$ cat src/rtl/mini_uart.sv
// mini_uart: memory-mapped 8N1 UART on a single-cycle WISHBONE-style slave.
// Programmable TX/RX divisors, status register and an rx-data-ready interrupt.
module mini_uart #(
  parameter int DIV_RST = 434,
  parameter int DIV_W   = 16
) (
  input  logic        clk,
  input  logic        rst,
  input  logic [2:0]  off,
  input  logic [31:0] din,
  output logic [31:0] dout,
  input  logic        stb,
  input  logic        we,
  output logic        ack,
  input  logic        rxd,
  output logic        txd,
  output logic        IRQ_data_complete
);

  localparam logic [1:0] TX_IDLE  = 2'd0;
  localparam logic [1:0] TX_START = 2'd1;
  localparam logic [1:0] TX_DATA  = 2'd2;
  localparam logic [1:0] TX_STOP  = 2'd3;

  localparam logic [2:0] RX_IDLE  = 3'd0;
  localparam logic [2:0] RX_START = 3'd1;
  localparam logic [2:0] RX_DATA  = 3'd2;
  localparam logic [2:0] RX_STOP  = 3'd3;
  localparam logic [2:0] RX_WAIT  = 3'd4;

  localparam logic [DIV_W-1:0] DIV_INIT = DIV_W'(DIV_RST);

  logic             wr_en, rd_data;
  logic [DIV_W-1:0] divr_q, divr_d, divt_q, divt_d;

  logic [1:0]       tx_st_q, tx_st_d;
  logic [DIV_W-1:0] tx_cnt_q, tx_cnt_d, tx_div_q, tx_div_d;
  logic [2:0]       tx_bit_q, tx_bit_d;
  logic [7:0]       tx_sh_q, tx_sh_d;
  logic             txd_q, txd_d;
  logic [DIV_W:0]   tx_cnt_n;
  logic             tx_end;

  logic             rx_s1_q, rx_s2_q;
  logic [2:0]       rx_st_q, rx_st_d;
  logic [DIV_W-1:0] rx_cnt_q, rx_cnt_d, rx_div_q, rx_div_d;
  logic [2:0]       rx_bit_q, rx_bit_d;
  logic [7:0]       rx_sh_q, rx_sh_d;
  logic [7:0]       rx_byte_q, rx_byte_d;
  logic             dr_q, dr_d, fe_q, fe_d;
  logic [DIV_W:0]   rx_cnt_n;
  logic             rx_end, rx_mid;

  logic [7:0]       lsr;
  logic             unused_din;

  assign wr_en   = stb & we;
  assign rd_data = stb & ~we & (off == 3'd0);
  assign ack     = stb;
  assign txd     = txd_q;
  assign IRQ_data_complete = dr_q;
  assign unused_din = ^din[31:DIV_W];

  assign lsr = {2'b00, (tx_st_q == TX_IDLE), 1'b0,
                fe_q, 2'b00, dr_q};

  always_comb begin
    dout = '0;
    if (stb) begin
      unique case (off)
        3'd0:    dout = {24'b0, rx_byte_q};
        3'd2:    dout = {24'b0, lsr};
        3'd3:    dout = 32'(divr_q);
        3'd4:    dout = 32'(divt_q);
        default: dout = '0;
      endcase
    end
  end

  always_comb begin
    divr_d = divr_q;
    divt_d = divt_q;
    if (wr_en && off == 3'd3) divr_d = din[DIV_W-1:0];
    if (wr_en && off == 3'd4) divt_d = din[DIV_W-1:0];
  end

  // Bit length is latched at each boundary so divisor writes never stretch a bit.
  assign tx_cnt_n = {1'b0, tx_cnt_q} + 1'b1;
  assign tx_end   = tx_cnt_n >= {1'b0, tx_div_q};

  always_comb begin
    tx_st_d  = tx_st_q;
    tx_cnt_d = tx_cnt_q;
    tx_div_d = tx_div_q;
    tx_bit_d = tx_bit_q;
    tx_sh_d  = tx_sh_q;
    txd_d    = txd_q;
    if (tx_st_q != TX_IDLE) begin
      tx_cnt_d = tx_end ? '0 : tx_cnt_q + 1'b1;
      if (tx_end) tx_div_d = divt_q;
    end
    unique case (tx_st_q)
      TX_IDLE: begin
        if (wr_en && off == 3'd0) begin
          tx_st_d  = TX_START;
          tx_sh_d  = din[7:0];
          tx_cnt_d = '0;
          tx_div_d = divt_q;
          txd_d    = 1'b0;
        end
      end
      TX_START: begin
        if (tx_end) begin
          tx_st_d  = TX_DATA;
          tx_bit_d = 3'd0;
          txd_d    = tx_sh_q[0];
        end
      end
      TX_DATA: begin
        if (tx_end) begin
          tx_sh_d = tx_sh_q >> 1;
          if (tx_bit_q == 3'd7) begin
            tx_st_d = TX_STOP;
            txd_d   = 1'b1;
          end else begin
            tx_bit_d = tx_bit_q + 1'b1;
            txd_d    = tx_sh_q[1];
          end
        end
      end
      TX_STOP: begin
        if (tx_end) tx_st_d = TX_IDLE;
      end
      default: tx_st_d = TX_IDLE;
    endcase
  end

  assign rx_cnt_n = {1'b0, rx_cnt_q} + 1'b1;
  assign rx_end   = rx_cnt_n >= {1'b0, rx_div_q};
  assign rx_mid   = rx_cnt_q >= {1'b0, rx_div_q[DIV_W-1:1]};

  always_comb begin
    rx_st_d   = rx_st_q;
    rx_cnt_d  = rx_cnt_q;
    rx_div_d  = rx_div_q;
    rx_bit_d  = rx_bit_q;
    rx_sh_d   = rx_sh_q;
    rx_byte_d = rx_byte_q;
    dr_d      = dr_q;
    fe_d      = fe_q;
    // A completing byte on the same edge as a DATA read must win.
    if (rd_data) begin
      dr_d = 1'b0;
      fe_d = 1'b0;
    end
    unique case (rx_st_q)
      RX_IDLE: begin
        if (!rx_s2_q) begin
          rx_st_d  = RX_START;
          rx_cnt_d = DIV_W'(1);
          rx_div_d = divr_q;
        end
      end
      RX_START: begin
        if (rx_mid) begin
          rx_cnt_d = '0;
          rx_bit_d = 3'd0;
          rx_st_d  = rx_s2_q ? RX_IDLE : RX_DATA;
        end else begin
          rx_cnt_d = rx_cnt_q + 1'b1;
        end
      end
      RX_DATA: begin
        if (rx_end) begin
          rx_cnt_d = '0;
          rx_sh_d  = {rx_s2_q, rx_sh_q[7:1]};
          if (rx_bit_q == 3'd7) rx_st_d = RX_STOP;
          else rx_bit_d = rx_bit_q + 1'b1;
        end else begin
          rx_cnt_d = rx_cnt_q + 1'b1;
        end
      end
      RX_STOP: begin
        if (rx_end) begin
          rx_cnt_d  = '0;
          rx_byte_d = rx_sh_q;
          dr_d      = 1'b1;
          fe_d      = ~rx_s2_q;
          rx_st_d   = rx_s2_q ? RX_IDLE : RX_WAIT;
        end else begin
          rx_cnt_d = rx_cnt_q + 1'b1;
        end
      end
      RX_WAIT: begin
        if (rx_s2_q) rx_st_d = RX_IDLE;
      end
      default: rx_st_d = RX_IDLE;
    endcase
  end

  always_ff @(posedge clk or posedge rst) begin
    if (rst) begin
      divr_q    <= DIV_INIT;
      divt_q    <= DIV_INIT;
      tx_st_q   <= TX_IDLE;
      tx_cnt_q  <= '0;
      tx_div_q  <= DIV_INIT;
      tx_bit_q  <= '0;
      tx_sh_q   <= '0;
      txd_q     <= 1'b1;
      rx_s1_q   <= 1'b1;
      rx_s2_q   <= 1'b1;
      rx_st_q   <= RX_IDLE;
      rx_cnt_q  <= '0;
      rx_div_q  <= DIV_INIT;
      rx_bit_q  <= '0;
      rx_sh_q   <= '0;
      rx_byte_q <= '0;
      dr_q      <= 1'b0;
      fe_q      <= 1'b0;
    end else begin
      divr_q    <= divr_d;
      divt_q    <= divt_d;
      tx_st_q   <= tx_st_d;
      tx_cnt_q  <= tx_cnt_d;
      tx_div_q  <= tx_div_d;
      tx_bit_q  <= tx_bit_d;
      tx_sh_q   <= tx_sh_d;
      txd_q     <= txd_d;
      rx_s1_q   <= rxd;
      rx_s2_q   <= rx_s1_q;
      rx_st_q   <= rx_st_d;
      rx_cnt_q  <= rx_cnt_d;
      rx_div_q  <= rx_div_d;
      rx_bit_q  <= rx_bit_d;
      rx_sh_q   <= rx_sh_d;
      rx_byte_q <= rx_byte_d;
      dr_q      <= dr_d;
      fe_q      <= fe_d;
    end
  end

endmodule

$ cat config.mk
export PLATFORM = asap7
export DESIGN_NAME = mini_uart
export DESIGN_NICKNAME = d
export VERILOG_FILES = /design/src/rtl/mini_uart.sv
export SDC_FILE = /design/constraint.sdc
export NUM_CORES = 1
export LEC_CHECK = 0
export BUFFER_PORTS_ARGS = -buffer_cell BUFx2_ASAP7_75t_R
export CAP_MARGIN = 20
export CORE_MARGIN = 1.5
export CORE_UTILIZATION = 50
export CORNER = TC
export DETAILED_ROUTE_END_ITERATION = 6
export GPL_TIMING_DRIVEN = 1
export PLACE_DENSITY = 0.7
export SYNTH_ARGS = -nofsm -noshare
export SYNTH_HDL_FRONTEND = slang
export SYNTH_SLANG_ARGS = --single-unit
$ cat constraint.sdc
# times in ps, capacitances in fF
create_clock -name clk -period 792 [get_ports clk]
set_clock_uncertainty 5 [all_clocks]
set_input_delay 158.4 -clock clk [delete_from_list [all_inputs] [get_ports clk]]
set_output_delay 158.4 -clock clk [all_outputs]
set_load 1 [all_outputs]
* Word-level counts from Yosys, hierarchy flattened
Cells that the tools add are included.
** Word-level totals
- Bits in registers :: 136
- Bits of input ports :: 40
- Output and inout port bits :: 35
- Word-level logic and storage cells :: 131
** Operators by class
- Magnitude comparators :: 3
- Equality and inequality tests :: 25
- Mux-type cells :: 51
- $add $sub $neg :: 6
- Bitwise operators :: 5
- Reductions and logical operators :: 23
** Operators by type and width (count)
- $mux W16 :: 11
- $pmux W16 S4 :: 1
- $pmux W16 S3 :: 1
- $mux W3 :: 13
- $add A16 B1 Y17 const B :: 2
- $ge A17 B16 Y1 :: 2
- $add A16 B1 Y16 const B :: 2
- $mux W32 :: 1
- $ne A2 B2 Y1 const B :: 12
- $ge A16 B15 Y1 :: 1
- $mux W8 :: 2
- $pmux W8 S2 :: 1
- $pmux W3 S5 :: 1
- $eq A3 B2 Y1 const B :: 4
- $eq A3 B3 Y1 const B :: 4
- $mux W2 :: 6
- $pmux W3 S2 :: 2
- $reduce_and A4 Y1 :: 3
- $mux W1 :: 10
- $pmux W2 S4 :: 1
- $reduce_and A2 Y1 :: 4
- $reduce_bool A2 Y1 :: 4
- $add A3 B1 Y3 const B :: 2
- $logic_not A3 Y1 :: 2
- other kinds (14) :: 21

* Longest topological paths before layout
Gate-level depths: netlist of run 1.
- Depth after elaboration :: 6
- Gate-level depth with buffers :: 14
- Gate-level depth less buffers :: 10

* Worst setup path before layout of run 1
OpenSTA, ideal clock, no wires.
- Path type :: input port to output port
- Start point :: input port off[2]
- End point :: output port dout[6]
- Buffers on the path :: 2
- Slack :: 291.1 ps
- Arrival :: 337.5 ps
- Data required time :: 628.6 ps
- Stages :: 7
- Cell sequence :: BUFx2 > INVx1 > AND2x2 > NAND2x1 > BUFx2 > NOR2x1 > OA21x2
** Between the ends
- Longest elaborated chain between the ends :: 3
- Elaborated cells between the ends (all ways) :: 6
- Classes of those cells :: 3 x eq/ne; 2 x mux; 1 x reduce/logical
** Ends and longest elaborated chain
- from (decl) :: line 9 : input logic [2:0] off,
- $eq A3 B3 Y1, or another cell as far along :: line 70 : unique case (off)
- $pmux W16 S4 * :: line 70
- $mux W32 * :: line 69 : if (stb) begin
- to (decl) :: line 11 : output logic [31:0] dout,
Every way passes the cells marked *; elsewhere a longest branch is shown, timed or not.

* Final worst setup path of run 1
- Start point :: register tx_cnt_q[1]
- End point :: register tx_st_q[0]
** Between the ends
- Longest elaborated chain between the ends :: 4
- Elaborated cells between the ends (all ways) :: 6
- Classes of those cells :: 1 x add/sub; 1 x order compare; 3 x eq/ne; 1 x reduce/logical
** Ends and longest elaborated chain
- from (decl) :: line 37 : logic [DIV_W-1:0] tx_cnt_q, tx_cnt_d, tx_div_q, tx_div_d;
- from (signal assigned) :: line 225 : tx_cnt_q <= tx_cnt_d;
- $add A16 B1 Y17 * :: line 88 : assign tx_cnt_n = {1'b0, tx_cnt_q} + 1'b1;
- $ge A17 B16 Y1 * :: line 89 : assign tx_end = tx_cnt_n >= {1'b0, tx_div_q};
- $ne A2 B2 Y1 (no source line)
- $reduce_and A5 Y1 (no source line) *
- to (signal assigned) :: line 224 : tx_st_q <= tx_st_d;
- to (decl) :: line 36 : logic [1:0] tx_st_q, tx_st_d;
Marked as above.
A chain may end at the register's enable or synchronous reset.

==> results of run 1 <==
==> layout by cell type (no fill, tap or decap), types with 21 or more instances in the layout <==
master,instances
TIEHIx1,136
DFFASRHQNx1,136
OA21x2,99
OR3x1,33
AND3x1,41
AO32x1,21
AOI21x1,38
OA211x2,21
AND2x2,31
INVx1,94
NAND2x1,91
BUFx2,43
AO21x1,57
NOR2x1,28
==> sequential cells by signal, summed over array words and instances, names as in the netlist, 2 cells and up <==
name,count
rx_div_q,16
divr_q,16
divt_q,16
tx_st_q,2
rx_cnt_q,16
tx_bit_q,3
tx_cnt_q,16
rx_st_q,3
tx_sh_q,8
rx_byte_q,8
rx_sh_q,8
tx_div_q,16
rx_bit_q,3
==> metrics by stage <==
stage / hold slack, ps / utilization [%] / power (mW)
CTS: 42.2 / 56.2 / 0.577
detailed placement: 42.7 / 53.8 / 0.379
finish: 41.6 / 56.2 / 0.575
global route: 42.3 / 56.2 / 0.594
floorplan: 41.6 / - / 0.364
global placement: 42.2 / 53.8 / 0.378
==> worst max-delay path, stage by stage (launching register included) <==
cell         delay [ps]
DFFASRHQNx1          80
OR5x1                92
OR4x1                64
OR4x1                58
AO21x1               33
AO221x1              32
AO22x1               28
OA21x2               49
OA21x2               79
OA211x2              62
AO21x1               23
==> synthesized netlist by cell type, types with 3 or more instances <==
cell         number
BUFx6f            3
AOI22x1           4
AO22x1           18
OR4x1            10
AOI21x1          38
AND3x1           41
DFFASRHQNx1     136
OR5x1             4
AO21x1           57
NOR3x1            5
AOI211x1          4
XNOR2x2          17
AO221x1          15
OAI22x1          11
XOR2x2            5
AND4x1            6
BUFx3             6
AND2x2           31
BUFx2            64
OAI21x1          12
OA211x2          21
OR2x2            10
AO211x2           3
OA21x2           99
NAND2x1          91
NOR2x1           28
OR3x1            33
INVx1            95
AO32x1           21
==> report_power, final <==
| group | total, mW | internal (mW) | switching (mW) |
|---|---|---|---|
| Clock | 0.199 | 0.105 | 0.0943 |
| Sequential | 0.236 | 0.200 | 0.0355 |
| Combinational | 0.140 | 0.0713 | 0.0687 |
==> cells by family (layout without fill, tap and decap cells) <==
kind of cell / count (synthesis) / count (layout) / share of synthesized area [%]
compound gates: 316 / 316 / 28.9
xor+xnor: 22 / 22 / 2.81
fa+ha+maj: 2 / 2 / 0.209
buf+inv: 168 / 170 / 7.78
flops: 136 / 136 / 41.0
other cells: 2 / 152 / 0.0696
simple gates: 265 / 265 / 19.2
==> per-layer routing <==
metal | up-vias | share of wire, % | global-route usage (%)
M7 | - | 0 | 0
M6 | 0 | 0 | 0
M5 | 0 | 1.3 | 1.53
M4 | 38 | 10 | 2.16
M3 | 544 | 48 | 15.9
M2 | 5062 | 40 | 21.1
M1 | 3310 | - | -
==> worst max path at each step <==
stage                                         to  depth (start not counted)  slack (ps)                   from
after floorplan            divr_q[1]$_DFFE_PP1P_                          1          73                    rst
after global placement    tx_st_q[0]$_DFFE_PP0P_                         10         175  tx_cnt_q[1]$_DFF_PP0_
after detailed placement  tx_st_q[0]$_DFFE_PP0P_                         10         176  tx_cnt_q[1]$_DFF_PP0_
after CTS                 tx_st_q[0]$_DFFE_PP0P_                         10         171  tx_cnt_q[1]$_DFF_PP0_
after global routing      tx_st_q[0]$_DFFE_PP0P_                         10         148  tx_cnt_q[1]$_DFF_PP0_
final                     tx_st_q[0]$_DFFE_PP0P_                         10         167  tx_cnt_q[1]$_DFF_PP0_
==> cell type report <==
type | count | area (µm²) | share of cell area [%]
clock inverters | 13 | 2.19 | 1.57
clock buffers | 19 | 3.65 | 2.62
tie cells | 152 | 6.65 | 4.78
well taps | 116 | 3.38 | 2.43
inverters | 95 | 4.20 | 3.02
repair buffers | 43 | 3.27 | 2.35
multi-input cells | 605 | 64.3 | 46.2
flip-flops and latches | 136 | 51.6 | 37.0
==> impl_metrics.toml, run 1 <==
[placed_design]
post_dp_cell_area_um2 = 133
place_ws_ps = 176
port_buffers = 42
place_congestion = 0.557
dpl.hpwl_mm = 1.74
place_inst = 1147

[clock_tree]
cts_tree = "done"
cts_root_buf = "BUFx4"
cts_hold_buf = 0
cts_setup_buffers = 0
cts_buffer_depth = 2
cts_made_buffers = 17
cts_max_level = 4
cts_resized = 0
clkTransAtPathRegs_ps = 17
clkSinkCount = 136
clk_latency_ps = 86

[sta]
hold_viol_final = 0
max_freq_ghz = 1.60
layout_min_cycle_time_ps = 625
finalCritPeriodShare_pct = 78.9
grt_setup_unrepaired = "no"
maxSlewViolCount = 0
worst_slew_pin_slew_ps = 263
fin_ws_ps = 167
relSlewSlack_pct = 17.7
setup_viol = 0
finalSetupTns_ps = 0

[detailed_routing]
wl_m4_um = 251
wire_per_inst_um = 2.10
vias_per_cell = 7.59
wl_mm = 2.48
drtIter0Drc = 230
postRouteAntennaNets = 0
dr_total_vias = 8954
wl_m2_um = 995
wl_m3_mm = 1.20
dr.pass1.iters = 4
drc = 0

[worst_setup_path]
rr_startpoint = "tx_cnt_q[1]$_DFF_PP0_"
worst-path-max-fanout = 22
r2r-end = "tx_st_q[0]$_DFFE_PP0P_"
critical_path_class = "reg -> reg"
endpoint_kind = "flop"
regToRegSetupSlack_ps = 167
start_kind = "flop"
worstRegToRegCells = 10
worstPathArrival_ps = 698
required_ps = 865

[synth]
synthTopCellsByArea = "DFFASRHQNx1 (41%), OA21x2 (8.0%), NAND2x1 (6.3%)"
async_flop_share_pct = 100
synth.distinct_cells = 44
synth_warnings = 1
syn_inst = 911
synth_top_area_share_pct = 41.0
ys_seq_area_share_pct = 41.0
synth_area_um2 = 126
ys_ff_latch = 136
syn_avg_cell_area_um2 = 0.138
synth_area_leader_cell = "DFFASRHQNx1"
synth_flop_cell = "DFFASRHQNx1"

[floorplan]
pin_count = 75
die_h_um = 18.9
die_x_um = 18.9
core_um2 = 248
num_rows = 58
start_util_pct = 50.7
dieArea_um2 = 356

[min_path]
hold_class = "reg -> reg"
whs_path_depth = 1
hp-start = "rx_s1_q$_DFF_PP1_"
worstHoldEndpoint = "rx_s2_q$_DFF_PP1_"

[global_routing]
grt_max_degree = 110
track_usage_pct = 8.31
grt_pass1_vias = 7873
grt_first_pass_wirelength_mm = 3.99
grt.overflow.total = 0

[pwr]
p_leak_nw = 106
powerDensity_nw_per_um2 = 4130
ir_drop_v = 0.00180

[outcome]
status = "completed"

[cells_and_area]
final.fill_count = 1353
areaGrowthSynthToFinish_pct = 10.7
final_net_count = 1090
stdcell_area_um2 = 139
layout.cells.non_filler = 1179
drive_gt1_share_pct = 26.2
diodes = 0

[run]
drv_cap = 0
Power figures use the tool's default switching activity.
==> run 2: changes to the inputs <==
==> constraint.sdc (replaced) <==
# times in ps, capacitances in fF
create_clock -name clk -period 635 [get_ports clk]
set_clock_uncertainty 5 [all_clocks]
set_input_delay 127 -clock clk [delete_from_list [all_inputs] [get_ports clk]]
set_output_delay 127 -clock clk [all_outputs]
set_load 1 [all_outputs]
==> run 2 against run 1 <==
Net effect:
- final cell count rose by 1.0%
- fmax rose by 8.0%
- combinational power rose by 25%
- non-clock buffer count rose by 12
- critical path depth did not move
- total power rose by 24%
- critical path type unchanged
- highest routed layer unchanged
==> impl_metrics.toml, run 2 (same netlist as run 1, synthesis figures left out) <==
[outcome]
status = "completed"

[detailed_routing]
drc = 0
dr.pass1.iters = 4
wire_per_inst_um = 2.08
vias_per_cell = 7.44
postRouteAntennaNets = 0
wl_mm = 2.48
wl_m2_um = 997
drtIter0Drc = 237
wl_m3_mm = 1.20
wl_m4_um = 245
dr_total_vias = 8858

[global_routing]
grt_max_degree = 67
track_usage_pct = 8.35
grt_first_pass_wirelength_mm = 3.99
grt_pass1_vias = 7922
grt.overflow.total = 0

[worst_setup_path]
critical_path_class = "reg -> reg"
worst-path-max-fanout = 19
worstPathArrival_ps = 651
crit_start = "tx_cnt_q[1]$_DFF_PP0_"
regToRegSetupSlack_ps = 56
required_ps = 708
endpoint_kind = "flop"
rr_startpoint = "tx_cnt_q[1]$_DFF_PP0_"
r2r-end = "tx_st_q[0]$_DFFE_PP0P_"
worstRegToRegCells = 10
start_kind = "flop"
cp-endpoint = "tx_st_q[0]$_DFFE_PP0P_"

[sta]
layout_min_cycle_time_ps = 579
max_freq_ghz = 1.73
grt_setup_unrepaired = "no"
setup_viol = 0
maxSlewViolCount = 0
worst_slew_pin_slew_ps = 269
relSlewSlack_pct = 16.1
fin_ws_ps = 56.2
finalCritPeriodShare_pct = 91.2
finalSetupTns_ps = 0
hold_viol_final = 0

[floorplan]
dieArea_um2 = 356
core_um2 = 248
pin_count = 75
die_x_um = 18.9
start_util_pct = 50.7
num_rows = 58
die_h_um = 18.9

[min_path]
hold_class = "in -> reg"
whs_path_depth = 1

[pwr]
powerDensity_nw_per_um2 = 5100
p_leak_nw = 108
ir_drop_v = 0.00292

[cells_and_area]
final_net_count = 1102
areaGrowthSynthToFinish_pct = 11.2
final_util_pct = 56.4
diodes = 0
mostFrequentLayoutCells = "DFFASRHQNx1 (136), TIEHIx1 (136), OA21x2 (99)"
drive_gt1_share_pct = 27.0
stdcell_area_um2 = 140
layout.cells.non_filler = 1191

[clock_tree]
cts_root_buf = "BUFx4"
cts_made_buffers = 17
clkTransAtPathRegs_ps = 19
cts_setup_buffers = 0
cts_resized = 0
cts_max_level = 4
cts_tree = "done"
clkSinkCount = 136
cts_buffer_depth = 2
clk_latency_ps = 86
cts_hold_buf = 0

[placed_design]
place_inst = 1159
place_ws_ps = 64.0
dpl.hpwl_mm = 1.80
place_congestion = 0.567
post_dp_cell_area_um2 = 134
port_buffers = 42

[run]
drv_cap = 0
==> run 2: changes by cell type in the layout (fill, tap and decap cells not counted) <==
cell | before | now
CKINVDCx5p33 | 3 | 2
BUFx10 | 18 | 16
INVx4 | 2 | 4
INVx5 | 1 | 3
INVx6 | 4 | 3
BUFx3 | 0 | 12
BUFx6f | 0 | 1
INVx3 | 3 | 2
==> run 2: report_power, final <==
part / switching (mW) / total [mW] / internal [mW]
combinational: 0.0855 / 0.175 / 0.0897
sequential: 0.0441 / 0.294 / 0.250
clock: 0.119 / 0.243 / 0.125
total: 0.248 / 0.713 / 0.464
==> run 2: worst min-delay path by stage <==
stage,from,endpoint,slack [ps]
floorplan,rx_s1_q$_DFF_PP1_,rx_s2_q$_DFF_PP1_,42
global placement,rx_s1_q$_DFF_PP1_,rx_s2_q$_DFF_PP1_,43
detailed placement,rx_s1_q$_DFF_PP1_,rx_s2_q$_DFF_PP1_,42
CTS,rxd,rx_s1_q$_DFF_PP1_,35
global route,rxd,rx_s1_q$_DFF_PP1_,30
finish,rxd,rx_s1_q$_DFF_PP1_,35
==> run 2: stage by stage <==
stage	power, mW	hold WS [ps]
CTS	0.715	34.7
floorplan	0.454	41.6
global placement	0.471	42.6
finish	0.713	35.5
detailed placement	0.473	42.1
global route	0.736	29.9
==> run 2: area by class of cell <==
class	instances	area, µm²
flip-flops and latches	136	51.6
fillers	1346	108
repair buffers	55	4.26
inverters	95	4.20
tie cells	152	6.65
clock inverters	14	2.06
clock buffers	18	3.44
multi-input cells	605	64.3
well taps	116	3.38
==> run 2: metal layers <==
layer / GRT usage, % / up-vias / part of all wire, %
M2: 21.0 / 5021 / 40
M4: 2.37 / 41 / 9.9
M5: 1.38 / 0 / 1.4
M6: 0 / 0 / 0
M7: 0 / - / 0
M3: 16.1 / 462 / 48
M1: - / 3334 / -
==> run 2: worst max-delay path, stage by stage (launching register included) <==
cell         delay (ps)
DFFASRHQNx1          82
OR5x1                93
OR4x1                63
OR4x1                59
AO21x1               34
AO221x1              32
AO22x1               28
OA21x2               32
OA21x2               57
OA211x2              59
AO21x1               23
==> run 3: changes to the inputs <==
--- a/config.mk
+++ b/config.mk
@@ -12,7 +12,7 @@
 export CORNER = TC
 export DETAILED_ROUTE_END_ITERATION = 6
 export GPL_TIMING_DRIVEN = 1
-export PLACE_DENSITY = 0.7
+export PLACE_DENSITY = 0.69
 export SYNTH_ARGS = -nofsm -noshare
 export SYNTH_HDL_FRONTEND = slang
 export SYNTH_SLANG_ARGS = --single-unit
==> run 3 against run 2 <==
Net effect:
- global-route usage hardly changed
- setup slack better by 17 ps
- utilization is 0.35 points lower
- fmax is 3.0% higher
- critical path type unchanged
- critical endpoint is now fe_q$_DFF_PP0_
- highest routed layer unchanged
==> impl_metrics.toml, run 3 (same netlist as run 1, synthesis figures left out) <==
[outcome]
status = "completed"

[placed_design]
port_buffers = 42
dpl.hpwl_mm = 1.79
place_congestion = 0.566

[sta]
setup_viol = 0
relSlewSlack_pct = 31.3
max_freq_ghz = 1.78
worst_slew_pin_slew_ps = 220
layout_min_cycle_time_ps = 562
grt_setup_unrepaired = "no"
finalSetupTns_ps = 0
maxSlewViolCount = 0
hold_viol_final = 0
finalCritPeriodShare_pct = 88.5

[detailed_routing]
drc = 0
dr_total_vias = 8910
wl_m3_mm = 1.22
drtIter0Drc = 270
dr.pass1.iters = 4
vias_per_cell = 7.51
wire_per_inst_um = 2.09
wl_mm = 2.48
wl_m2_um = 983
top_layer = "M5"
wl_m4_um = 244
postRouteAntennaNets = 0

[global_routing]
grt_max_degree = 71
grt_pass1_vias = 7977
grt_first_pass_wirelength_mm = 4.01
grt.overflow.total = 0
track_usage_pct = 8.38

[clock_tree]
cts_resized = 0
cts_max_level = 4
cts_setup_buffers = 0
clk_latency_ps = 88
cts_tree = "done"
cts_buffer_depth = 2
cts_root_buf = "BUFx4"
clkSinkCount = 136
clkTransAtPathRegs_ps = 18
cts_hold_buf = 0
cts_made_buffers = 17

[floorplan]
pin_count = 75
die_x_um = 18.9
die_h_um = 18.9
num_rows = 58
dieArea_um2 = 356
core_um2 = 248
start_util_pct = 50.7

[worst_setup_path]
critical_path_class = "reg -> reg"
worstPathArrival_ps = 622
start_kind = "flop"
required_ps = 695
endpoint_kind = "flop"
worst-path-max-fanout = 17
worstRegToRegCells = 11

[cells_and_area]
diodes = 0
areaGrowthSynthToFinish_pct = 10.5
final_net_count = 1099
mostFrequentLayoutCells = "DFFASRHQNx1 (136), TIEHIx1 (136), OA21x2 (99)"
final_util_pct = 56.1
drive_gt1_share_pct = 26.7

[min_path]
whs_path_depth = 1
hold_class = "in -> reg"

[pwr]
ir_drop_v = 0.00193
p_leak_nw = 108
powerDensity_nw_per_um2 = 5140

[run]
drv_cap = 0
## run 3: through the flow
stage | cell area, µm² | power [mW] | worst slack [ps] | std cells | hold slack (ps)
floorplan | 132 | 0.454 | 136 | 1061 | 41.6
global placement | 134 | 0.470 | 81.8 | 1156 | 43.5
detailed placement | 134 | 0.472 | 78.8 | 1156 | 42.8
CTS | 139 | 0.716 | 75.2 | 1187 | 33.8
global route | 139 | 0.738 | 60.9 | 1187 | 30.1
finish | 139 | 0.714 | 73.2 | 1187 | 34.3
## run 3: area by class of cell
type,count,area (µm²)
Clock buffer,19,3.75
Clock inverter,12,1.15
Fill cell,1376,109
Inverter,95,4.20
Multi-Input combinational cell,605,64.3
Sequential cell,136,51.6
Tap cell,116,3.38
Tie cell,152,6.65
Timing Repair Buffer,52,3.99
## run 3: worst max-delay path, cell delays in order (launching register included)
cell,delay (ps)
DFFASRHQNx1,84
OR5x1,76
BUFx3,41
OR4x1,49
OA22x2,29
OA211x2,37
OA211x2,36
AO21x1,23
AO211x2,35
BUFx3,39
NAND2x2,38
AO33x2,41
## run 3: routing by layer
layer	vias up	track usage, %
M6	0	0
M3	497	16.2
M2	5046	20.9
M1	3327	-
M7	-	0
M5	0	1.71
M4	40	2.20
## run 3: worst paths after layout
check,start,slack (ps),to
worst max-delay path,rx_cnt_q[0]$_DFFE_PP0P_,73,fe_q$_DFF_PP0_
worst min-delay path,rxd,34,rx_s1_q$_DFF_PP1_
worst max register to register,rx_cnt_q[0]$_DFFE_PP0P_,73,fe_q$_DFF_PP0_
worst min register to register,rx_s1_q$_DFF_PP1_,42,rx_s2_q$_DFF_PP1_
max in group asynchronous,rst,395,divr_q[5]$_DFFE_PP1P_
min in group asynchronous,rst,60,divr_q[10]$_DFFE_PP0P_
## run 3: power breakdown
part	internal (mW)	leakage (nW)	total (mW)	switching, mW
clock network	0.132	6.98	0.246	0.114
registers	0.250	23.4	0.294	0.0436
logic	0.0889	77.6	0.174	0.0854
total	0.471	108	0.714	0.243
